**config.mk**
```make
export PLATFORM = asap7
export DESIGN_NAME = charlie_matrix
export DESIGN_NICKNAME = d
export VERILOG_FILES = /design/src/rtl/charlie_matrix_pkg.sv /design/src/rtl/charlie_scan.sv /design/src/rtl/charlie_matrix.sv
export SDC_FILE = /design/constraint.sdc
export NUM_CORES = 1
export LEC_CHECK = 0
export ABC_AREA = 1
export BUFFER_PORTS_ARGS = -buffer_cell BUFx2_ASAP7_75t_R
export CELL_PAD_IN_SITES_DETAIL_PLACEMENT = 0
export CELL_PAD_IN_SITES_GLOBAL_PLACEMENT = 1
export CORE_MARGIN = 2
export CORE_UTILIZATION = 46
export CORNER = TC
export CTS_BUF_LIST = BUFx8_ASAP7_75t_R BUFx16f_ASAP7_75t_R
export CTS_CLUSTER_SIZE = 10
export DETAILED_ROUTE_END_ITERATION = 8
export GPL_ROUTABILITY_DRIVEN = 0
export GPL_TIMING_DRIVEN = 1
export PLACE_DENSITY_LB_ADDON = 0.05
export SYNTH_ARGS = -nofsm -noshare
export SYNTH_HDL_FRONTEND = slang
export SYNTH_SLANG_ARGS = --single-unit
export TNS_END_PERCENT = 10
```
**constraint.sdc**
```tcl
# times in ps, capacitances in fF
create_clock -name clk -period 240 [get_ports clk]
set_input_delay 72 -clock clk [delete_from_list [all_inputs] [get_ports clk]]
set_output_delay 72 -clock clk [all_outputs]
set_load 0.5 [all_outputs]
```
**src/rtl/charlie_matrix_pkg.sv**
```systemverilog
`default_nettype none
// ============================================================================
// Module : charlie_matrix_pkg
// Shared types and constants for the charlieplex matrix driver.
// Optional feature macro: CHARLIE_MATRIX_PWM_EN (see charlie_matrix).
// Rev    : 1.0  initial release
// ============================================================================
package charlie_matrix_pkg;

    localparam int c_WB_DW    = 16;
    localparam int c_REG_ROW0 = 0;

    typedef enum logic [0:0] {
        ST_BLANK = 1'b0,
        ST_DRIVE = 1'b1
    } scan_state_e;

    // BRIGHT sits directly after the last row register.
    function automatic int f_reg_bright(input int pins);
        return c_REG_ROW0 + pins;
    endfunction

endpackage
`default_nettype wire

```
**src/rtl/charlie_scan.sv**
```systemverilog
`default_nettype none
// ============================================================================
// Module : charlie_scan
// Row and tick sequencer: alternates a blanking gap and a drive dwell per row.
// Rev    : 1.0  initial release
// ============================================================================
module charlie_scan
    import charlie_matrix_pkg::*;
#(
    parameter  int PINS        = 7,
    parameter  int DWELL_TICKS = 64,
    parameter  int BLANK_TICKS = 2,
    localparam int c_ROW_W     = $clog2(PINS),
    localparam int c_CNT_W     = $clog2((DWELL_TICKS > BLANK_TICKS) ? DWELL_TICKS : BLANK_TICKS)
) (
    input  logic               clk,
    input  logic               rst,
    output logic [c_ROW_W-1:0] row_o,
    output scan_state_e        state_o,
    output logic [c_CNT_W-1:0] cnt_o,
    output logic               latch_o
);

    scan_state_e        state_q;
    logic [c_CNT_W-1:0] cnt_q;
    logic [c_ROW_W-1:0] row_q;
    logic               w_blank_done;
    logic               w_dwell_done;

    assign w_blank_done = (state_q == ST_BLANK) && (cnt_q == c_CNT_W'(BLANK_TICKS - 1));
    assign w_dwell_done = (state_q == ST_DRIVE) && (cnt_q == c_CNT_W'(DWELL_TICKS - 1));

    always_ff @(posedge clk) begin
        if (rst) begin
            state_q <= ST_BLANK;
            cnt_q   <= '0;
            row_q   <= '0;
        end else begin
            case (state_q)
                ST_BLANK: begin
                    if (w_blank_done) begin
                        state_q <= ST_DRIVE;
                        cnt_q   <= '0;
                    end else begin
                        cnt_q <= cnt_q + c_CNT_W'(1);
                    end
                end
                ST_DRIVE: begin
                    if (w_dwell_done) begin
                        state_q <= ST_BLANK;
                        cnt_q   <= '0;
                        row_q   <= (row_q == c_ROW_W'(PINS - 1)) ? '0 : row_q + c_ROW_W'(1);
                    end else begin
                        cnt_q <= cnt_q + c_CNT_W'(1);
                    end
                end
                default: begin
                    state_q <= ST_BLANK;
                    cnt_q   <= '0;
                end
            endcase
        end
    end

    // Strobe is high in the cycle whose closing edge enters DRIVE.
    assign latch_o = w_blank_done;
    assign row_o   = row_q;
    assign state_o = state_q;
    assign cnt_o   = cnt_q;

endmodule
`default_nettype wire

```
**src/rtl/charlie_matrix.sv**
```systemverilog
`default_nettype none
// ============================================================================
// Module : charlie_matrix
// Wishbone-B4 classic slave with framebuffer driving a charlieplexed LED matrix.
// Define CHARLIE_MATRIX_PWM_EN to add the BRIGHT global dimming register.
// Rev    : 1.0  initial release
// ============================================================================
module charlie_matrix
    import charlie_matrix_pkg::*;
#(
    parameter int PINS        = 7,
    parameter int DWELL_TICKS = 64,
    parameter int BLANK_TICKS = 2,
    parameter int AW          = $clog2(PINS + 1)
) (
    input  logic               clk,
    input  logic               rst,
    input  logic               wb_cyc_i,
    input  logic               wb_stb_i,
    input  logic               wb_we_i,
    input  logic [AW-1:0]      wb_adr_i,
    input  logic [c_WB_DW-1:0] wb_dat_i,
    output logic [c_WB_DW-1:0] wb_dat_o,
    output logic               wb_ack_o,
    output logic [PINS-1:0]    charlie_o,
    output logic [PINS-1:0]    charlie_oe
);

    localparam int            c_ROW_W      = $clog2(PINS);
    localparam int            c_CNT_W      = $clog2((DWELL_TICKS > BLANK_TICKS) ? DWELL_TICKS : BLANK_TICKS);
    localparam logic [AW-1:0] c_ADR_BRIGHT = AW'(f_reg_bright(PINS));

    logic [c_ROW_W-1:0]         w_row;
    scan_state_e                w_state;
    logic [c_CNT_W-1:0]         w_cnt;
    logic                       w_latch;

    logic [PINS-1:0][PINS-1:0]  fb_q;
    logic [PINS-1:0]            shadow_q;
    logic                       ack_q;
    logic [c_WB_DW-1:0]         dat_q;
    logic [PINS-1:0]            pin_o_q;
    logic [PINS-1:0]            pin_oe_q;

    logic                       w_req;
    logic                       w_wr;
    logic                       w_row_hit;
    logic [c_ROW_W-1:0]         w_adr_row;
    logic [PINS-1:0]            w_anode;
    logic                       w_lit;
    logic [c_WB_DW-1:0]         w_rd_data;

    charlie_scan #(
        .PINS        (PINS),
        .DWELL_TICKS (DWELL_TICKS),
        .BLANK_TICKS (BLANK_TICKS)
    ) u_scan (
        .clk     (clk),
        .rst     (rst),
        .row_o   (w_row),
        .state_o (w_state),
        .cnt_o   (w_cnt),
        .latch_o (w_latch)
    );

    // Only the first cycle of a strobe is serviced; the ack itself blocks a repeat.
    assign w_req     = wb_cyc_i & wb_stb_i & ~ack_q;
    assign w_wr      = w_req & wb_we_i;
    assign w_row_hit = (wb_adr_i < c_ADR_BRIGHT);
    assign w_adr_row = wb_adr_i[c_ROW_W-1:0];
    assign w_anode   = PINS'(1) << w_row;

    always_ff @(posedge clk) begin
        if (rst) begin
            fb_q <= '0;
        end else if (w_wr && w_row_hit) begin
            fb_q[w_adr_row] <= wb_dat_i[PINS-1:0];
        end
    end

`ifdef CHARLIE_MATRIX_PWM_EN
    localparam int c_BRT_W = $clog2(DWELL_TICKS + 1);

    logic [c_BRT_W-1:0] bright_q;
    logic [c_BRT_W-1:0] bright_lat_q;

    always_ff @(posedge clk) begin
        if (rst) begin
            bright_q     <= c_BRT_W'(DWELL_TICKS);
            bright_lat_q <= c_BRT_W'(DWELL_TICKS);
        end else begin
            if (w_wr && (wb_adr_i == c_ADR_BRIGHT)) begin
                bright_q <= (wb_dat_i > c_WB_DW'(DWELL_TICKS)) ? c_BRT_W'(DWELL_TICKS)
                                                               : wb_dat_i[c_BRT_W-1:0];
            end
            if (w_latch) begin
                bright_lat_q <= bright_q;
            end
        end
    end

    assign w_lit = (32'(w_cnt) < 32'(bright_lat_q));
`else
    logic w_unused_cnt;
    assign w_unused_cnt = ^w_cnt;
    assign w_lit        = 1'b1;

    if (PINS < c_WB_DW) begin : g_dat_unused
        logic w_unused_dat;
        assign w_unused_dat = ^wb_dat_i[c_WB_DW-1:PINS];
    end
`endif

    always_comb begin
        w_rd_data = '0;
        if (w_row_hit) begin
            w_rd_data[PINS-1:0] = fb_q[w_adr_row];
        end
`ifdef CHARLIE_MATRIX_PWM_EN
        else if (wb_adr_i == c_ADR_BRIGHT) begin
            w_rd_data[c_BRT_W-1:0] = bright_q;
        end
`endif
    end

    always_ff @(posedge clk) begin
        if (rst) begin
            ack_q <= 1'b0;
            dat_q <= '0;
        end else begin
            ack_q <= w_req;
            dat_q <= (w_req && !wb_we_i) ? w_rd_data : '0;
        end
    end

    // Shadow is captured on the entry edge, so a same-edge write lands next frame.
    always_ff @(posedge clk) begin
        if (rst) begin
            shadow_q <= '0;
        end else if (w_latch) begin
            shadow_q <= fb_q[w_row] & ~w_anode;
        end
    end

    always_ff @(posedge clk) begin
        if (rst) begin
            pin_o_q  <= '0;
            pin_oe_q <= '0;
        end else if (w_state == ST_DRIVE) begin
            pin_o_q  <= w_anode;
            pin_oe_q <= ((shadow_q != '0) && w_lit) ? (w_anode | shadow_q) : '0;
        end else begin
            pin_o_q  <= '0;
            pin_oe_q <= '0;
        end
    end

    assign wb_ack_o   = ack_q;
    assign wb_dat_o   = dat_q;
    assign charlie_o  = pin_o_q;
    assign charlie_oe = pin_oe_q;

endmodule
`default_nettype wire

```
==> summary.md, run 1 <==
| Metric | Value |
|---|---|
| Yosys warning count | `1` |
| Unrepaired setup endpoints after global routing | `false` |
| Worst reg2reg setup slack | `just over 9 ps` |
| Via/cell ratio | `between 6 and 7` |
| Clk pin slew, worst setup/hold paths | `19 ps` |
| Full die area | `between 200 and 300 µm²` |
| Clock tree from TritonCTS | `done` |
| Overflow after GRT | `0` |
| Power Dens Cells | `between 10000 and 15000 mW/mm²` |
| Area Growth Syn to Fin | `11.86%` |
| Most common cell after layout, fill and taps aside | `DFFHQNx1` |
| Antenna diodes | `0` |
| Post-synthesis area per instance | `between 0.1 and 0.15 µm²` |
| DRC | `0` |
| Slew HR | `between 70% and 80%` |
| CTS buffer count | `9` |
| Wire length per cell | `between 2 and 2.5 µm` |
| Seq/Total Area, Yosys | `~34%` |
| Commonest cells after routing, fill and taps aside | `DFFHQNx1 (87), NOR2x1 (86), AOI21x1 (57)` |
| Pre-CTS setup slack | `-23.73 ps` |
| Worst Setup Start Kind | `flop` |
| CP required | `roughly 170 ps` |
| Hold Startpoint | `wb_dat_i[0]` |
| Worst Hold Class | `primary input to flop` |
| Crit-path max FO | `2` |
| FF-to-FF path depth | `6` |
| Minimum clock period | `about 230 ps` |
| Final setup vio count | `0` |
| Post-route setup slack | `between 8 and 9 ps` |
| Starting DRT DRC Count | `65` |
| Synth cell types | `34` |
| Total Routing Usage GR | `just under 7%` |
| Status | `finished clean` |
| Vias in the first global route | `roughly 4600` |
| CORE AREA | `between 150 and 200 µm²` |
| Leakage power | `between 70 and 80 nW` |
| Via Count | `just under 5000` |
| Slowest CP cell | `DFFHQNx1` |
| DP HPWL | `roughly 1200 µm` |
| Fin. Hold Viols | `0` |
| Post-CTS Hold Buffers | `0` |
| Clock Sink Count | `slightly below 90` |
| Worst r2r dst | `fb_q[11]` |
| Chip height | `about 17 µm` |
| FP Rows | `46` |
| Max cap viols | `0` |
| DRT Pass-1 Iters | `2` |
| Cell Chain, Critical Path | `BUFx3 > INVx1 > BUFx2` |
| Post-Place Cells | `713` |
| Fillers | `between 800 and 900` |
| Cell depth of the worst hold path | `3` |
| CTS Buffer Depth | `2` |
| Antenna-violating nets left | `0` |
| Sink of the worst hold path | `fb_q[42]` |
| Post-synthesis cell area | `around 74 µm²` |
| WP data arrival | `159 ps` |
| Initial Util | `between 40% and 50%` |
| First-pass GRT wire length | `between 2000 and 2500 µm` |
| FMAX | `4325 MHz` |
| Clock tree root driver cell | `BUFx8` |
| Latest clock arrival within the worst-skew pair | `~57 ps` |
| H-tree depth | `3` |
| DIE WIDTH | `roughly 17 µm` |
| Reg-to-Reg Start | `wb_ack_o` |
| Share of layout cells above drive strength 1 | `27.63%` |
| Crit Path Class | `flop to output pin` |
| Largest net degree at the start of global routing | `27` |
| Peak VDD IR | `just over 3000 µV` |
| Hold WS | `around 52 ps` |
| Syn Inst Count | `about 570` |
| Ports | `55` |
| Wirelength, routed | `between 1500 and 2000 µm` |
| Setup crit end kind | `output pin` |
| Final nets | `656` |
| Final Non-Filler Cells | `roughly 730` |
| Area of the multi-input gates | `around 40 µm²` |
| # port buffers | `36` |
| Actual slew at the worst max-slew pin | `87.91 ps` |
| Seq cells post-synth | `88` |
| Clock skew | `approximately 4.1 ps` |
| Critical Path Max Stage Delay | `between 50 and 60 ps` |
| Slew Viols, Final | `0` |
| Register area | `25.68 µm²` |
| Period utilization | `between 90 and 100%` |
final cells by class:
cell class | instances | share of cell area (%)
multi-input combinational | 372 | 48.32
tie | 9 | 0.4730
clock inverter | 4 | 0.4205
inverter | 58 | 3.259
tap | 92 | 3.224
clock buffer | 12 | 2.873
sequential | 88 | 30.85
timing repair buffer | 94 | 10.58
timing repair:
item                       in CTS  in global routing
setup endpoints to repair       0                  3
setup buffers                   0                  0
gates resized for setup         0                  2
cell usage after synthesis (all sizes together):
cell / count / area, µm²
NOR2: 89 / 7.902
DFFHQN: 88 / 25.66
INV: 58 / 2.712
AOI21: 57 / 6.648
BUF: 54 / 5.832
OA21: 43 / 4.389
OAI21: 40 / 4.666
AND3: 32 / 2.814
NAND2: 29 / 2.829
AOI211: 20 / 3.499
AO21: 18 / 1.575
NOR3: 14 / 2.245
NAND3: 9 / 1.443
OR3: 8 / 0.6998
AND2: 5 / 0.4374
AND4: 2 / 0.2187
AOI22: 2 / 0.2916
OR4: 2 / 0.2041
AO22: 1 / 0.1458
OAI22: 1 / 0.1458
TIELO: 1 / 0.04374
metal layers:
layer / vias up / wire [µm] / part of all wire, % / track usage (%)
M2: 2733 / 704 / 45 / 16.74
M3: 216 / 724 / 46 / 13.14
M5: 0 / 30 / 1.9 / 1.723
M4: 28 / 115 / 7.3 / 2.033
M6: 0 / 0 / 0 / 0
M1: 1995 / - / - / -
M7: - / 0 / 0 / 0
power by group:
part | total, mW | leakage [nW] | switching (mW) | internal (mW)
sequential | 0.450 | 19.4 | 0.00630 | 0.443
combinational | 0.0914 | 56.1 | 0.0595 | 0.0318
clock | 0.373 | 3.82 | 0.167 | 0.206
registers in the layout, indices dropped and copies added, names as in the netlist:
name and cells:
charlie_o 7, charlie_oe 7, fb_q 49, shadow_q 7
u_scan.cnt_o 6, u_scan.row_o 3, u_scan.state_o 1, wb_ack_o 1
wb_dat_o 7
through the flow:
| step | TNS, ps | total power, mW | area (µm²) | util, % |
|---|---|---|---|---|
| floorplan | 0 | 0.5424 | 74.75 | - |
| global placement | -505.3 | 0.5572 | 80.41 | 51.24 |
| detailed placement | -519.1 | 0.5577 | 80.41 | 51.24 |
| CTS | 0 | 0.9191 | 83.15 | 52.98 |
| global route | 0 | 0.9350 | 83.22 | 53.03 |
| finish | 0 | 0.9141 | 83.22 | 53.03 |
cell families after synthesis:
kind of cell           count (synthesis)  share of synthesized area [%]
AO/OA/AOI/OAI                        182                          28.71
other                                  1                        0.05879
flip-flops                            88                          34.49
AND/OR/NAND/NOR                      190                          25.26
buffers and inverters                112                          11.48
worst max-delay path: cells and delay by family (launching register included):
kind	cells	cell delay [ps]
flops	1	55
buf+inv	3	49
worst max path at each step:
stage,startpoint,end,slack [ps],depth (start not counted)
6_report,wb_ack_o,wb_ack_o,9,3
5_1_grt,wb_ack_o,wb_ack_o,1,3
4_1_cts,u_scan.row_o[0],shadow_q[1],2,6
3_5_place_dp,wb_we_i,fb_q[11],-24,6
3_3_place_gp,wb_we_i,fb_q[11],-23,6
2_1_floorplan,wb_we_i,fb_q[14],8,6
(Power assumes the default switching activity.)
==> run 2: changes to the inputs <==
Clock period 240 ps to 280 ps, I/O delays scaled along.
==> run 2 against run 1 <==
Effect of this change: power decreased by 13%; die area stayed put; global-route usage about the same; worst setup slack improved by 22 ps; first-iteration DRC count increased by 69%; critical path type is now flop to flop; largest cell class unchanged; largest power group unchanged; highest routed layer unchanged.
==> summary.md, run 2 (synthesis gave the netlist of run 1 again) <==
| Metric | Value |
|---|---|
| Via/cell ratio | `6.816 (was 6.820)` |
| Total Routing Usage GR | `6.977% (was 6.934%)` |
| Worst Hold Class | `flop to flop (was primary input to flop)` |
| Chip height | `16.72 µm (unchanged)` |
| Area Growth Syn to Fin | `10.05% (was 11.86%)` |
| Minimum clock period | `roughly 250 ps` |
| Via Count | `4860 (was 4972)` |
| Crit-path leading delay family | `simple AND/OR/NAND/NOR gates (was flip-flops)` |
| DRT M2 WL | `695 µm (was 704 µm)` |
| Setup crit end kind | `flop (was output pin)` |
| Cell Chain, Critical Path | `AND4x2 > BUFx10 > NAND2x2 > BUFx6f > NOR2x1 > AOI211x1 (was BUFx3 > INVx1 > BUFx2)` |
| Cell depth of the worst hold path | `1 (was 3)` |
| TNS Setup | `0 ps (unchanged)` |
| Placed cell area | `78.54 µm² (was 80.41 µm²)` |
| Ports | `55 (unchanged)` |
| Status | `finished clean (unchanged)` |
| Actual slew at the worst max-slew pin | `108.9 ps (was 87.91 ps)` |
| Crit-path max FO | `26 (was 2)` |
| Routed length on M4 | `118 µm (was 115 µm)` |
| Largest Register | `fb_q (unchanged)` |
| Leakage power | `75.60 nW (was 79.32 nW)` |
| Antenna-violating nets left | `0 (unchanged)` |
| Power Dens Cells | `9765 mW/mm² (was 10980 mW/mm²)` |
| CTS buffer count | `9 (unchanged)` |
| First-pass GRT wire length | `2470 µm (was 2462 µm)` |
| Layout Cell Area excl Fill | `81.88 µm² (was 83.22 µm²)` |
| WP data arrival | `298 ps (was 159 ps)` |
| # resized after CTS | `0 (unchanged)` |
| Post-CTS Hold Buffers | `0 (unchanged)` |
| Post-route setup slack | `30.48 ps (was 8.780 ps)` |
| Worst Setup Start Kind | `flop (unchanged)` |
| Crit Path Class | `flop to flop (was flop to output pin)` |
| CORE AREA | `156.9 µm² (unchanged)` |
| Critical Path Max Stage Delay | `63 ps (was 55 ps)` |
| Largest net degree at the start of global routing | `27 (unchanged)` |
| FP Rows | `46 (unchanged)` |
| FMAX | `approximately 4000 MHz` |
| Slew Viols, Final | `0 (unchanged)` |
| DP HPWL | `1239 µm (was 1245 µm)` |
| Final nets | `640 (was 656)` |
| Commonest cells after routing, fill and taps aside | `DFFHQNx1 (88), NOR2x1 (87), AOI21x1 (57) (was DFFHQNx1 (87), NOR2x1 (86), AOI21x1 (57))` |
| # port buffers | `36 (unchanged)` |
| Wirelength, routed | `1573 µm (was 1575 µm)` |
| DIE WIDTH | `16.72 µm (unchanged)` |
| H-tree depth | `3 (unchanged)` |
| Clk pin slew, worst setup/hold paths | `19 ps (about the same)` |
| Slew HR | `65.97% (was 72.53%)` |
| FF-to-FF path depth | `6 (unchanged)` |
| Slowest CP cell | `DFFHQNx1 (unchanged)` |
| CP required | `328 ps (was 168 ps)` |
| CTS Buffer Depth | `2 (unchanged)` |
| Overflow after GRT | `0 (unchanged)` |
| Antenna diodes | `0 (unchanged)` |
| Largest register FFs | `49 (unchanged)` |
| Starting DRT DRC Count | `110 (was 65)` |
| Most common cell after layout, fill and taps aside | `DFFHQNx1 (unchanged)` |
| Postcts setup bufs | `0 (unchanged)` |
| Initial Util | `47.41% (unchanged)` |
| Wire length per cell | `2.206 µm (was 2.160 µm)` |
| DRC | `0 (unchanged)` |
| Hold WS | `52.62 ps (was 51.77 ps)` |
| Worst path bufs/invs | `2 (was 3)` |
| Unrepaired setup endpoints after global routing | `false (unchanged)` |
| Clock tree root driver cell | `BUFx8 (unchanged)` |
| Latest clock arrival within the worst-skew pair | `57 ps (about the same)` |
| DRT Pass-1 Iters | `3 (was 2)` |
| Clock tree from TritonCTS | `done (unchanged)` |
| Pre-CTS setup slack | `-4.503 ps (was -23.73 ps)` |
| Cell depth of the worst setup path | `6 (was 3)` |
| Peak VDD IR | `3457 µV (was 3087 µV)` |
| Share of layout cells above drive strength 1 | `25.44% (was 27.63%)` |
| M3 routed WL | `722 µm (was 724 µm)` |
| Clock Sink Count | `88 (unchanged)` |
| Full die area | `279.5 µm² (unchanged)` |
| Final total power | `0.7996 mW (was 0.9141 mW)` |
| Period utilization | `about nine tenths` |
| Clock skew | `4.049 ps (was 4.051 ps)` |
| Max cap viols | `0 (unchanged)` |
| Final setup vio count | `0 (unchanged)` |
| Fin. Hold Viols | `0 (unchanged)` |
| Vias in the first global route | `4546 (was 4566)` |
==> run 2: path summary, 6_finish.rpt <==
kind,startpoint,end,slack (ps)
worst max-delay path,wb_ack_o,fb_q[11],30
worst min register to register,shadow_q[2],charlie_oe[2],53
worst min-delay path,shadow_q[2],charlie_oe[2],53
worst max register to register,wb_ack_o,fb_q[11],30
==> run 2: worst reg2reg max path, delay by kind of cell, from the launching register on <==
kind                   cells  stage delay (ps)
AND/OR/NAND/NOR            3               96
buffers and inverters      2               71
flip-flops                 1               63
AO/OA/AOI/OAI              1               12
==> run 2: power by group <==
group | leakage, nW | internal, mW | switching [mW]
combinational | 52.1 | 0.0240 | 0.0504
clock | 4.15 | 0.190 | 0.150
sequential | 19.3 | 0.380 | 0.00544
==> run 2: final cells by class <==
| cell class | instances | area [µm²] |
|---|---|---|
| clock inverters | 4 | 0.8019 |
| clock buffers | 12 | 2.537 |
| well taps | 92 | 2.683 |
| repair buffers | 78 | 6.940 |
| tie cells | 9 | 0.3937 |
| inverters | 58 | 2.712 |
| flip-flops and latches | 88 | 25.66 |
| fillers | 827 | 75.06 |
| multi-input cells | 372 | 40.15 |
==> run 2: routing by layer <==
| layer | vias up | track usage (%) | share of wire, % |
|---|---|---|---|
| M3 | 220 | 13.08 | 46 |
| M5 | 0 | 1.968 | 2.3 |
| M7 | - | 0 | 0 |
| M6 | 0 | 0 | 0 |
| M1 | 1963 | - | - |
| M2 | 2646 | 17.10 | 44 |
| M4 | 31 | 1.713 | 7.5 |
==> run 2: through the flow <==
stage | cells | util [%]
6_report | 713 | 52.17
3_5_place_dp | 697 | 50.05
3_3_place_gp | 697 | 50.05
2_1_floorplan | 581 | -
4_1_cts | 713 | 52.17
5_1_grt | 713 | 52.17
==> run 3: changes to the inputs <==
Settings changed: ABC_AREA 1 to not set, CAP_MARGIN set to 30, CORE_UTILIZATION 46 to 50.
==> run 3 against run 2 <==
Effect of this change: synthesized cell count down 12%; synthesized area decreased by 13%; clock skew decreased by 1.0 ps; sequential power about the same; fmax decreased by 0.98%; power down 11%; global-route usage is 0.46 points higher; core utilization is 5.3 points higher; clock power decreased by 23%; worst setup slack lost 2.5 ps; sequential share of layout area up 4.4 points; final cell count down 10%; critical path type unchanged.
==> summary.md, run 3 <==
| Metric | Value |
|---|---|
| Slowest CP cell | `DFFHQNx1 (unchanged)` |
| Main synth FF type | `DFFHQNx1 (unchanged)` |
| Worst r2r dst | `shadow_q[1] (was fb_q[11])` |
| First-pass GRT wire length | `2201 µm (was 2470 µm)` |
| Post-route setup slack | `28.02 ps (was 30.48 ps)` |
| Hold WS | `59.52 ps (was 52.62 ps)` |
| Seq/Total Area, Yosys | `39.58% (was 34.49%)` |
| Full die area | `236.8 µm² (was 279.5 µm²)` |
| CORE AREA | `124.9 µm² (was 156.9 µm²)` |
| Status | `finished clean (unchanged)` |
| DRC | `0 (unchanged)` |
| Vias in the first global route | `4214 (was 4546)` |
| Clock tree from TritonCTS | `done (unchanged)` |
| Unrepaired setup endpoints after global routing | `false (unchanged)` |
| Latest clock arrival within the worst-skew pair | `55 ps (was 57 ps)` |
| Slew HR | `74.63% (was 65.97%)` |
| Post-CTS Hold Buffers | `0 (unchanged)` |
| Seq cells post-synth | `88 (unchanged)` |
| Post-synthesis area per instance | `0.1286 µm² (was 0.1298 µm²)` |
| Clock tree root driver cell | `BUFx8 (unchanged)` |
| DRT Pass-1 Iters | `4 (was 3)` |
| Final total power | `0.7100 mW (was 0.7996 mW)` |
| Antenna-violating nets left | `0 (unchanged)` |
| Worst Hold Class | `flop to flop (unchanged)` |
| Wirelength, routed | `1398 µm (was 1573 µm)` |
| Synth cell types | `36 (was 34)` |
| TNS Setup | `0 ps (unchanged)` |
| Sink of the worst hold path | `charlie_oe[6] (was charlie_oe[2])` |
| CTS Buffer Depth | `2 (unchanged)` |
| # resized after CTS | `0 (unchanged)` |
| Final setup vio count | `0 (unchanged)` |
| Commonest cells after routing, fill and taps aside | `DFFHQNx1 (88), OA211x2 (55), NAND2x1 (51) (was DFFHQNx1 (88), NOR2x1 (87), AOI21x1 (57))` |
| Hold Startpoint | `shadow_q[6] (was shadow_q[2])` |
| Cell depth of the worst hold path | `1 (unchanged)` |
| Clock Sink Count | `88 (unchanged)` |
| Postcts setup bufs | `0 (unchanged)` |
| Most common cell after layout, fill and taps aside | `DFFHQNx1 (unchanged)` |
| FF-to-FF path depth | `6 (unchanged)` |
| Power Dens Cells | `9884 mW/mm² (was 9765 mW/mm²)` |
| Ports | `55 (unchanged)` |
| Starting DRT DRC Count | `115 (was 110)` |
| Final nets | `579 (was 640)` |
| DIE WIDTH | `15.39 µm (was 16.72 µm)` |
| Worst reg2reg setup slack | `28 ps (was 30 ps)` |
| Period utilization | `89.99% (was 89.11%)` |
| Minimum clock period | `252.0 ps (was 249.5 ps)` |
| Clock skew | `3.039 ps (was 4.049 ps)` |
| Yosys top cell area share | `39.58% (was 34.49%)` |
| H-tree depth | `3 (unchanged)` |
| Largest Register | `fb_q (unchanged)` |
| FMAX | `3969 MHz (was 4008 MHz)` |
| Clk pin slew, worst setup/hold paths | `17 ps (was 19 ps)` |
| WP data arrival | `297 ps (was 298 ps)` |
| Synth area leaders | `DFFHQNx1 (40%), OA211x2 (9.9%), NAND2x1 (6.9%) (was DFFHQNx1 (34%), NOR2x1 (10%), AOI21x1 (8.9%))` |
| FP Rows | `41 (was 46)` |
| Worst Setup Start Kind | `flop (unchanged)` |
| CP required | `325 ps (was 328 ps)` |
| Post-synthesis cell area | `64.84 µm² (was 74.40 µm²)` |
| Syn Inst Count | `504 (was 573)` |
| Initial Util | `51.90% (was 47.41%)` |
| Area Growth Syn to Fin | `10.79% (was 10.05%)` |
| Critical Path Max Stage Delay | `59 ps (was 63 ps)` |
| Share of layout cells above drive strength 1 | `39.82% (was 25.44%)` |
| Crit Path Class | `flop to flop (unchanged)` |
| Crit-path max FO | `18 (was 26)` |
| Largest register FFs | `49 (unchanged)` |
| CTS buffer count | `9 (unchanged)` |
| Most frequent cells after synthesis | `DFFHQNx1 (88), OA211x2 (55), NAND2x1 (51), INVx1 (44), AO21x1 (37) (was DFFHQNx1 (88), NOR2x1 (87), AOI21x1 (57), INVx1 (52), OA21x2 (43))` |
| Wire length per cell | `2.178 µm (was 2.206 µm)` |
| Reg-to-Reg Start | `u_scan.row_o[0] (was wb_ack_o)` |
| Via/cell ratio | `7.132 (was 6.816)` |
| # port buffers | `36 (unchanged)` |
| Yosys warning count | `1 (unchanged)` |
| Fin. Hold Viols | `0 (unchanged)` |
| Actual slew at the worst max-slew pin | `81.20 ps (was 108.9 ps)` |
| Via Count | `4579 (was 4860)` |
| Max cap viols | `0 (unchanged)` |
| Leakage power | `72.73 nW (was 75.60 nW)` |
| Setup crit end kind | `flop (unchanged)` |
| Placed cell area | `69.63 µm² (was 78.54 µm²)` |
| Slew Viols, Final | `0 (unchanged)` |
| Cell Chain, Critical Path | `INVx1 > BUFx3 > OR3x1 > OA211x2 > AOI211x1 > OA21x2 (was AND4x2 > BUFx10 > NAND2x2 > BUFx6f > NOR2x1 > AOI211x1)` |
| Layout Cell Area excl Fill | `71.84 µm² (was 81.88 µm²)` |
| Pre-CTS setup slack | `-7.580 ps (was -4.503 ps)` |
| Total Routing Usage GR | `7.439% (was 6.977%)` |
| Post-Place Cells | `626 (was 697)` |
| Final Non-Filler Cells | `642 (was 713)` |
| Overflow after GRT | `0 (unchanged)` |
| Chip height | `15.39 µm (was 16.72 µm)` |
| Peak VDD IR | `7823 µV (was 3457 µV)` |
| Antenna diodes | `0 (unchanged)` |
| Top-count cell post-synth | `DFFHQNx1 (unchanged)` |
| Finished Core Util | `57.50% (was 52.17%)` |
| DP HPWL | `1048 µm (was 1239 µm)` |
| Ys async rst share | `0% (unchanged)` |
| Largest net degree at the start of global routing | `41 (was 27)` |
| Synth area leader | `DFFHQNx1 (unchanged)` |
-- run 3: worst max path at each step --
stage / startpoint / end / slack, ps / cells past startpoint
after floorplan: wb_we_i / fb_q[39] / 11 / 8
after global placement: wb_we_i / fb_q[37] / -6 / 6
after detailed placement: wb_we_i / fb_q[37] / -8 / 6
after CTS: u_scan.row_o[0] / shadow_q[1] / 29 / 6
after global routing: u_scan.row_o[0] / shadow_q[1] / 19 / 6
final: u_scan.row_o[0] / shadow_q[1] / 28 / 6
-- run 3: power by group --
part,total (mW),internal (mW),switching (mW)
clock,0.263,0.137,0.126
combinational,0.0629,0.0279,0.0349
sequential,0.384,0.380,0.00441
-- run 3: kinds of logic (layout without fill, tap and decap cells) --
kind of cell / Yosys count / in the layout / share of synthesized area [%]
and+or+nand+nor: 176 / 176 / 24.69
other: 1 / 9 / 0.06746
xor gates and xnor gates: 2 / 2 / 0.4947
AOI/OAI and AO/OA: 145 / 145 / 24.98
buffers and inverters: 92 / 140 / 10.19
DFF: 88 / 88 / 39.58
-- run 3: cell type report --
| type | count | area (µm²) |
|---|---|---|
| Fill cell | 681 | 53.10 |
| Multi-Input combinational cell | 323 | 32.53 |
| Sequential cell | 88 | 25.66 |
| Timing Repair Buffer | 76 | 6.357 |
| Tap cell | 82 | 2.391 |
| Inverter | 48 | 2.304 |
| Clock buffer | 11 | 1.925 |
| Tie cell | 9 | 0.3937 |
| Clock inverter | 5 | 0.2770 |
-- run 3: worst max-delay path: cells and delay by family (launching register included) --
family,cells,cell delay [ps]
compound gates,3,74
buf+inv,2,70
flops,1,59
simple gates,1,34
-- run 3: routing by layer --
metal / global-route usage (%) / routed length, µm / vias to the layer above
M6: 0 / 0 / 0
M2: 17.40 / 576 / 2453
M1: - / - / 1809
M4: 2.479 / 135 / 43
M3: 14.08 / 642 / 274
M7: 0 / 0 / -
M5: 2.405 / 43 / 0
